**config.mk**
```make
export PLATFORM = asap7
export DESIGN_NAME = decoder_sweep
export DESIGN_NICKNAME = d
export VERILOG_FILES = /design/src/rtl/decoder_sweep_pkg.sv /design/src/rtl/decoder_sweep_decoder_n.sv /design/src/rtl/decoder_sweep.sv
export SDC_FILE = /design/constraint.sdc
export NUM_CORES = 1
export LEC_CHECK = 0
export BUFFER_PORTS_ARGS = -buffer_cell BUFx2_ASAP7_75t_R
export CAP_MARGIN = 20
export CORE_MARGIN = 2
export CORE_UTILIZATION = 30
export CORNER = TC
export CTS_CLUSTER_DIAMETER = 30
export CTS_CLUSTER_SIZE = 16
export DETAILED_ROUTE_END_ITERATION = 6
export HOLD_SLACK_MARGIN = 12.0
export SLEW_MARGIN = 15
export SYNTH_ARGS = -nofsm -noshare
export SYNTH_HDL_FRONTEND = slang
export SYNTH_SLANG_ARGS = --single-unit
```
**constraint.sdc**
```tcl
# times in ps, capacitances in fF
create_clock -name clk -period 300 [get_ports clk]
set_input_delay 30 -clock clk [delete_from_list [all_inputs] [get_ports clk]]
set_output_delay 30 -clock clk [all_outputs]
set_load 3 [all_outputs]
```
**src/rtl/decoder_sweep_pkg.sv**
```systemverilog
// Shared types and defaults for the decoder sweep block.
package decoder_sweep_pkg;

    // Default select width; anything that needs the same decode span imports this.
    localparam int SEL_W_DEFAULT = 5;

    typedef enum logic [1:0] {
        IDLE  = 2'd0,
        SWEEP = 2'd1,
        DONE  = 2'd2
    } state_t;

endpackage

```
**src/rtl/decoder_sweep_decoder_n.sv**
```systemverilog
// Parametrised SEL_W-to-2**SEL_W one-hot decoder with enable; all-zero when disabled.
module decoder_n #(
    parameter int SEL_W = 5
) (
    input  logic               en_i,
    input  logic [SEL_W-1:0]   idx_i,
    output logic [2**SEL_W-1:0] dec_o
);

    // Index always lands inside the vector because it spans the full select range.
    always_comb begin
        dec_o = '0;
        if (en_i) begin
            dec_o[idx_i] = 1'b1;
        end
    end

endmodule

```
**src/rtl/decoder_sweep.sv**
```systemverilog
// Registered decoder with an automatic one-hot sweep over every output bit.
//
// state | meaning
// ------+---------------------------------------------------------------
// IDLE  | direct decode of sel when en is high; sweep_start enters SWEEP
// SWEEP | walk one-hot d from bit 0 upward; sweep_hold freezes the walk
// DONE  | one-cycle completion pulse, d cleared, then back to IDLE
module decoder_sweep
    import decoder_sweep_pkg::*;
#(
    parameter int SEL_W = SEL_W_DEFAULT
) (
    input  logic                clk,
    input  logic                reset,
    input  logic                en,
    input  logic [SEL_W-1:0]    sel,
    input  logic                sweep_start,
    input  logic                sweep_hold,
    output logic [2**SEL_W-1:0] d,
    output logic                busy,
    output logic                done
);

    localparam int OUT_W = 2**SEL_W;

    state_t             state_q, state_d;
    logic [SEL_W-1:0]   cnt_q, cnt_d;
    logic [OUT_W-1:0]   d_q, d_d;
    logic               busy_q, busy_d;
    logic               done_q, done_d;

    logic               dec_en;
    logic [SEL_W-1:0]   dec_idx;

    // One decoder serves both direct decode and the sweep; the FSM picks its index.
    decoder_n #(.SEL_W(SEL_W)) u_dec (
        .en_i  (dec_en),
        .idx_i (dec_idx),
        .dec_o (d_d)
    );

    // Next-state logic: every output is computed here and registered below,
    // so nothing on the inputs reaches d/busy/done without a flop in between.
    always_comb begin
        state_d = state_q;
        cnt_d   = cnt_q;
        busy_d  = 1'b0;
        done_d  = 1'b0;
        dec_en  = 1'b0;
        dec_idx = '0;
        unique case (state_q)
            IDLE: begin
                if (sweep_start) begin
                    state_d = SWEEP;
                    cnt_d   = '0;
                    busy_d  = 1'b1;
                    dec_en  = 1'b1;
                    dec_idx = '0;
                end else begin
                    dec_en  = en;
                    dec_idx = sel;
                end
            end
            SWEEP: begin
                if (sweep_hold) begin
                    busy_d  = 1'b1;
                    dec_en  = 1'b1;
                    dec_idx = cnt_q;
                end else if (cnt_q == SEL_W'(OUT_W - 1)) begin
                    // Last bit already shown; the decoder stays disabled so d clears.
                    state_d = DONE;
                    done_d  = 1'b1;
                end else begin
                    cnt_d   = cnt_q + SEL_W'(1);
                    busy_d  = 1'b1;
                    dec_en  = 1'b1;
                    dec_idx = cnt_q + SEL_W'(1);
                end
            end
            DONE: begin
                state_d = IDLE;
                cnt_d   = '0;
            end
            default: begin
                state_d = IDLE;
                cnt_d   = '0;
            end
        endcase
    end

    // State and output registers with synchronous reset.
    always_ff @(posedge clk) begin
        if (reset) begin
            state_q <= IDLE;
            cnt_q   <= '0;
            d_q     <= '0;
            busy_q  <= 1'b0;
            done_q  <= 1'b0;
        end else begin
            state_q <= state_d;
            cnt_q   <= cnt_d;
            d_q     <= d_d;
            busy_q  <= busy_d;
            done_q  <= done_d;
        end
    end

    assign d    = d_q;
    assign busy = busy_q;
    assign done = done_q;

endmodule

```
==> metrics, run 1 <==
post-synthesis adder-cell area fraction 0%; Pwr Total 297 uW; Die Width 13.1 um; TritonRoute pass-1 iters 3; DP Area 29.6 um2; maxcap violations 0; Worst setup SP type flip-flop; Final setup violation count 0; clock sink total 41; pwr dens 9660 mW/mm2; antenna cell count 0; area occupied by multi-input gates 9.87 um2; M3 track demand over resource 6.29%; Total GRT Usage 3.52%; Async SR Flop Fraction 0%; final clock skew 5.73 ps; Yosys cell types 28; fillers 409; crit share post-route 97.4%; crit path max-delay cell type DFFHQNx1; Setup WS post-layout 7.75 ps; Via density 5.63; Post-Synthesis Cells 191; ratio of cells with drive above 1 in the final layout 41.1%; die height 13.1 um; RSZ-0062 raised after global routing false; root buf cell BUFx2; Worst Tran Pin Value 69.6 ps; Syn Std Cell Area 24.8 um2; Simple-Gate Fraction of Synth Area 25.0%; Hold Path Class input pin to flip-flop; Die Area 171 um2; status complete, no violations; number of antenna-violating nets in the routed design 0; max incr delay on CP 74 ps; yosys warns 1; # rows 33; global route total overflow 0; top cell type by total area after synthesis DFFHQNx1; vias 1756; core area 80.4 um2; area grow syn2layout 24.0%; max frequency 3.42 GHz; IR drop worst, VDD 0.00185 V; setup TNS 0 ps; Register Area 12.0 um2; pin count of the biggest net entering global routing 17; LEAKAGE 28.5 nW; M3 routed WL 208 um; Clock transition at path regs 38 ps; CP Capture Type flip-flop; DRC 0; Post-CTS Resized 0; Max Root-Sink Buffers 2; final WL 494 um; nets 256; Yosys top cell area share 48.3%; routed length on M2 212 um; Arrival @ worst endpoint 334 ps; critical path buffer and inverter count 0; CP max FO 8; Seq/Total Area, Yosys 48.3%; worst path required time 342 ps; vias in the first global route 1579; Worst-Skew Late Latency 54 ps; M4 Resource Use GR 1.84%; Slew Limit Headroom 78.2%; Post-Place Setup Slack 12.7 ps; Mean Syn Cell Area 0.130 um2; largest delay contributor family on the critical path simple AND/OR/NAND/NOR gates; DR iter-0 viols 78; GR Util M2 8.23%; cts bufs inserted 5; post-synthesis compound-gate area fraction 13.6%; initial core utilization 30.8%; Placer Congestion 0.515; final hold vios 0; crit path cell chain OR4x1, OR5x1, OAI21x1, OA21x2, AND3x2; minimum clock period 292 ps; fin area 30.7 um2; CTS tree built; DR WL M4 57 um; syn_nets 201; kind of critical path flip-flop to flip-flop; largest family of logic cells by synthesized area simple AND/OR/NAND/NOR gates; most used routing layer M2; Top FF cell, synth DFFHQNx1; first-pass GRT wire length 769 um; wire per inst 1.58 um; XOR/XNOR Fraction of Synth Area 1.30%; Port Buffer Count 43; H-Tree Depth 2; Final Max Tran Viols 0; Final HPWL DP 396 um; Synth area leaders DFFHQNx1 48%, AND3x2 9.1%, INVx1 7.6%, AND3x1 6.4%, AOI21x1 2.8%; I/O pins 44; Yosys reg bits 41
-- cell type report --
| type | count | share of cell area, % |
|---|---|---|
| clock buffer | 6 | 1.85 |
| clock inverter | 1 | 0.238 |
| inverter | 44 | 6.32 |
| multi-input combinational | 97 | 32.2 |
| sequential | 41 | 39.0 |
| tap | 66 | 6.27 |
| timing repair buffer | 57 | 14.2 |
-- final timing paths --
check / start / endpoint / slack [ps] / cells after the start
worst max-delay path: cnt_q[0] / d[23] / 8 / 5
worst min-delay path: reset / cnt_q[2] / 17 / 4
worst max register to register: cnt_q[0] / d[23] / 8 / 5
worst min register to register: cnt_q[3] / cnt_q[3] / 74 / 2
-- sequential cells by signal (all words and copies together), names as in the netlist --
name and count:
busy 1, cnt_q 5, d 32, done 1, state_q 2
-- logic make-up after synthesis --
logic type | after synthesis
buffers and inverters | 53
AOI/OAI and AO/OA | 30
and+or+nand+nor | 65
xor gates and xnor gates | 2
DFF | 41
-- worst reg2reg max path: stages (launching register included) --
cell and delay (ps):
DFFHQNx1 74, OR4x1 57, OR5x1 63, OAI21x1 15, OA21x2 36, AND3x2 34
-- through the flow --
step	hold slack [ps]	std cells	utilization [%]
final	16.8	312	38.2
after global routing	15.5	312	38.2
after CTS	16.0	311	38.0
after detailed placement	51.4	300	36.9
after global placement	51.3	300	36.9
after floorplan	24.7	191	-
-- synth_stat cells, types with 3 or more instances --
master	n
DFFHQNx1	41
OR3x1	6
BUFx6f	4
AND2x2	3
OAI21x1	3
AO32x1	5
NAND2x1	5
INVx1	43
BUFx3	3
AND3x1	18
OA21x2	6
AOI21x1	6
AO21x1	6
AND3x2	22
-- cells in the final DEF (no fill, tap or decap) --
master and instances:
AOI22x1 2, AND4x1 2, NOR2x1 2, OR4x1 2
AND5x1 2, AND2x2 3, OA222x2 1, XNOR2x2 1
OAI21x1 3, OA21x2 6, BUFx10 1, DFFHQNx1 41
INVx3 1, OR5x1 1, INVx1 43, BUFx2 52
XOR2x2 1, OR3x1 6, NAND2x1 5, AOI21x1 6
AO22x1 1, INVx2 1, AND3x1 18, BUFx6f 1
AO32x1 5, OR2x2 1, AO21x1 6, BUFx3 9
AND4x2 1, AND3x2 22
-- report_power, final --
group | internal [mW] | leakage, nW | switching [mW]
clock network | 0.0324 | 0.725 | 0.0512
logic | 0.0194 | 18.7 | 0.0260
registers | 0.165 | 9.00 | 0.00220
-- layer usage --
metal	share of wire [%]	up-vias
M4	12	22
M2	43	907
M1	-	739
M6	0	0
M7	0	-
M3	42	88
M5	3.2	0
-- what timing repair did --
item	4_1_cts	5_1_grt
setup buffers	0	1
endpoints found under the hold margin	5	0
endpoints found under the setup margin	0	6
hold buffers	4	0
(Power assumes the default switching activity.)
==> run 2, diff against run 1 <==
==> constraint.sdc (replaced) <==
# times in ps, capacitances in fF
create_clock -name clk -period 360 [get_ports clk]
set_input_delay 36 -clock clk [delete_from_list [all_inputs] [get_ports clk]]
set_output_delay 36 -clock clk [all_outputs]
set_load 3 [all_outputs]
==> run 2 against run 1 <==
  * Register-to-register slack better by 44 ps
  * First-iteration DRC count rose by 2.6%
  * Cell count down 3.2%
  * Total power is 15% lower
  * Critical path type unchanged
  * Largest cell class unchanged
  * Highest routed layer unchanged
==> metrics, run 2 (synthesis gave the netlist of run 1 again) <==
final clock skew 5.20 ps; status complete, no violations; I/O pins 44; DRC 0; Port Buffer Count 43; crit share post-route 85.6%; nets 245; Max Root-Sink Buffers 2; Worst-Skew Late Latency 55 ps; Final Max Tran Viols 0; Worst Tran Pin Value 113 ps; most common library cell in the layout ignoring fill and taps BUFx2; DR WL M4 65 um; kind of critical path flip-flop to flip-flop; maxcap violations 0; pin count of the biggest net entering global routing 17; Placer Congestion 0.522; worst path required time 402 ps; routed length on M2 193 um; ratio of cells with drive above 1 in the final layout 38.6%; LEAKAGE 26.8 nW; Die Area 171 um2; Arrival @ worst endpoint 350 ps; # rows 33; core area 80.4 um2; Hold Path Class input pin to flip-flop; pwr dens 8460 mW/mm2; antenna cell count 0; CP max FO 16; H-Tree Depth 2; RSZ-0062 raised after global routing false; Final setup violation count 0; final WL 472 um; Clock transition at path regs 41 ps; Post-Place Setup Slack 57.4 ps; vias in the first global route 1486; Final HPWL DP 373 um; Total GRT Usage 3.39%; Reg2Reg Setup Slack 52 ps; Via density 5.45; max reg flops 32; area grow syn2layout 20.5%; IR drop worst, VDD 0.00193 V; DR iter-0 viols 80; final hold vios 0; CTS tree built; setup TNS 0 ps; Setup WS post-layout 51.9 ps; commonest non-fill, non-tap cells in the layout 51 x BUFx2, 43 x INVx1, 41 x DFFHQNx1, 22 x AND3x2, 18 x AND3x1; clock sink total 41; number of antenna-violating nets in the routed design 0; TritonRoute pass-1 iters 4; Die Width 13.1 um; Worst setup SP type flip-flop; vias 1646; first-pass GRT wire length 731 um; CP Capture Type flip-flop; fillers 421; Post-CTS Resized 0; cts bufs inserted 5; max frequency 3.25 GHz; M3 routed WL 204 um; die height 13.1 um; wire per inst 1.56 um; root buf cell BUFx2; initial core utilization 30.8%; global route total overflow 0; minimum clock period 308 ps; Slew Limit Headroom 64.8%
-- run 2: final timing paths --
check / from / to / depth (start not counted)
worst max-delay path: cnt_q[1] / d[27] / 5
worst min register to register: cnt_q[3] / cnt_q[3] / 2
worst min-delay path: sweep_hold / cnt_q[3] / 3
worst max register to register: cnt_q[1] / d[27] / 5
-- run 2: stage by stage --
step	instance area (um2)	hold WS [ps]	power (mW)	instances	utilization (%)
floorplan	24.8	30.7	0.175	191	-
global placement	28.8	56.8	0.180	291	35.9
detailed placement	28.8	56.9	0.180	291	35.9
CTS	29.8	13.0	0.254	302	37.1
global route	29.8	14.0	0.259	302	37.1
finish	29.8	14.8	0.252	302	37.1
-- run 2: critical path, stage by stage, from the launching register on --
cell      delay (ps)
DFFHQNx1          83
OR3x1             48
OA21x2            30
AOI21x1           16
AO32x1            68
AND3x2            47
-- run 2: repair_timing --
item	4_1_cts	5_1_grt
hold buffers	3	0
setup buffers	0	0
hold endpoints to repair	5	0
-- run 2: metal layers --
layer | part of all wire [%] | up-vias | global-route usage [%]
M1 | - | 718 | -
M6 | 0 | 0 | 0
M5 | 1.9 | 0 | 0.918
M7 | 0 | - | 0
M2 | 41 | 822 | 7.89
M4 | 14 | 17 | 1.98
M3 | 43 | 89 | 5.88
-- run 2: final cells by class --
type	instances	area [um2]	area share (%)
multi-input combinational	97	9.87	33.1
clock buffer	7	0.685	2.30
clock inverter	1	0.102	0.342
timing repair buffer	46	3.35	11.2
inverter	44	1.94	6.50
tap	66	1.92	6.45
sequential	41	12.0	40.1
-- run 2: power breakdown --
| part | internal [mW] | switching [mW] |
|---|---|---|
| clock network | 0.0327 | 0.0462 |
| registers | 0.138 | 0.00234 |
| logic | 0.0133 | 0.0203 |
==> run 3, diff against run 2 <==
==> constraint.sdc (replaced) <==
# times in ps, capacitances in fF
create_clock -name clk -period 360 [get_ports clk]
set_input_delay 72 -clock clk [delete_from_list [all_inputs] [get_ports clk]]
set_output_delay 72 -clock clk [all_outputs]
set_load 3 [all_outputs]
==> run 3 against run 2 <==
  * Register-to-register slack better by 6 ps
  * First-iteration DRC count down 54%
  * Combinational power up 3%
  * Sequential power about the same
  * Routed wire length unchanged
  * Critical path type unchanged
  * Largest cell class unchanged
  * Highest routed layer unchanged
==> metrics, run 3 (synthesis gave the netlist of run 1 again) <==
Clock transition at path regs 38 ps; pin count of the biggest net entering global routing 17; ratio of cells with drive above 1 in the final layout 38.0%; number of antenna-violating nets in the routed design 0; Die Width 13.1 um; vias in the first global route 1509; routed length on M2 202 um; die height 13.1 um; # Post-CTS Setup Buffers 0; nets 244; RSZ-0062 raised after global routing false; max reg flops 32; Total GRT Usage 3.39%; commonest non-fill, non-tap cells in the layout 48 x BUFx2, 43 x INVx1, 41 x DFFHQNx1, 22 x AND3x2, 18 x AND3x1; antenna cell count 0; final hold vios 0; setup TNS 0 ps; Die Area 171 um2; Placer Congestion 0.525; Post-CTS Resized 0; kind of critical path flip-flop to flip-flop; Worst Tran Pin Value 115 ps; global route total overflow 0; wire per inst 1.57 um; Setup WS post-layout 58.1 ps; DRC 0; combinational power share 14.2%; CP Capture Type flip-flop; area grow syn2layout 19.7%; Final setup violation count 0; crit share post-route 83.9%; TritonRoute pass-1 iters 3; cts bufs inserted 5; root buf cell BUFx2; Via density 5.44; Slew Limit Headroom 64.0%; hold bufs inserted after CTS 0; CTS tree built; LEAKAGE 26.7 nW; Final Max Tran Viols 0; final clock skew 5.66 ps; DR iter-0 viols 37; first-pass GRT wire length 739 um; pwr dens 8240 mW/mm2; Clk pwr share 28.7%; Flop pwr share 57.1%; Hold Path Class input pin to flip-flop; Pint 178 uW; Worst setup SP type flip-flop; Arrival @ worst endpoint 343 ps; maxcap violations 0; most common library cell in the layout ignoring fill and taps BUFx2; IR drop worst, VDD 0.00155 V; worst path required time 401 ps; vias 1632; initial core utilization 30.8%; Sw Ratio 26.9%; CP max FO 8; DR WL M4 65 um; Worst-Skew Late Latency 54 ps; I/O pins 44; Post-Place Setup Slack 60.4 ps; Pwr Total 244 uW; Final HPWL DP 376 um; Port Buffer Count 43; core area 80.4 um2; # rows 33; Max Root-Sink Buffers 2; M3 routed WL 182 um; status complete, no violations; fillers 419; Switch Pwr 65.7 uW; clock sink total 41; max frequency 3.31 GHz; minimum clock period 302 ps; hold depth 2; worst r2r path cells 5; H-Tree Depth 2; final WL 472 um
-- run 3: cell type report --
cell class / count / area [um2] / share of cell area (%)
clock buffer: 6 / 0.569 / 1.92
sequential: 41 / 12.0 / 40.3
timing repair buffer: 45 / 3.31 / 11.2
inverter: 44 / 1.94 / 6.54
clock inverter: 1 / 0.0729 / 0.246
tap: 66 / 1.92 / 6.49
multi-input combinational: 97 / 9.87 / 33.3
-- run 3: routing by layer --
| layer | vias to the layer above | global-route usage [%] | share of wire (%) |
|---|---|---|---|
| M2 | 810 | 8.07 | 43 |
| M6 | 0 | 0 | 0 |
| M3 | 89 | 5.54 | 39 |
| M4 | 18 | 2.19 | 14 |
| M7 | - | 0 | 0 |
| M5 | 0 | 0.967 | 4.4 |
| M1 | 715 | - | - |
-- run 3: path summary, 6_finish.rpt --
path | from | endpoint | slack [ps]
max | cnt_q[1] | d[20] | 58
min | reset | cnt_q[2] | 26
max reg2reg | cnt_q[1] | d[20] | 58
min reg2reg | cnt_q[3] | cnt_q[3] | 73
-- run 3: power groups by stage --
stage / clock (mW) / combinational (mW) / sequential, mW
6_report: 0.0700 / 0.0346 / 0.139
2_1_floorplan: 0 / 0.0305 / 0.145
4_1_cts: 0.0711 / 0.0349 / 0.139
5_1_grt: 0.0757 / 0.0366 / 0.140
3_3_place_gp: 0 / 0.0346 / 0.146
3_5_place_dp: 0 / 0.0348 / 0.146
-- run 3: through the flow --
stage	area, um2	utilization [%]	hold WS [ps]	std cells
after floorplan	24.8	-	66.7	191
after global placement	29.0	36.1	77.4	293
after detailed placement	29.0	36.1	74.4	293
after CTS	29.6	36.9	25.5	300
after global routing	29.6	36.9	22.4	300
final	29.6	36.9	25.7	300
-- run 3: critical path, stage by stage (launching register included) --
cell      delay [ps]
DFFHQNx1          83
OR4x1             58
OR5x1             63
OAI21x1           15
OA21x2            36
AND3x2            32
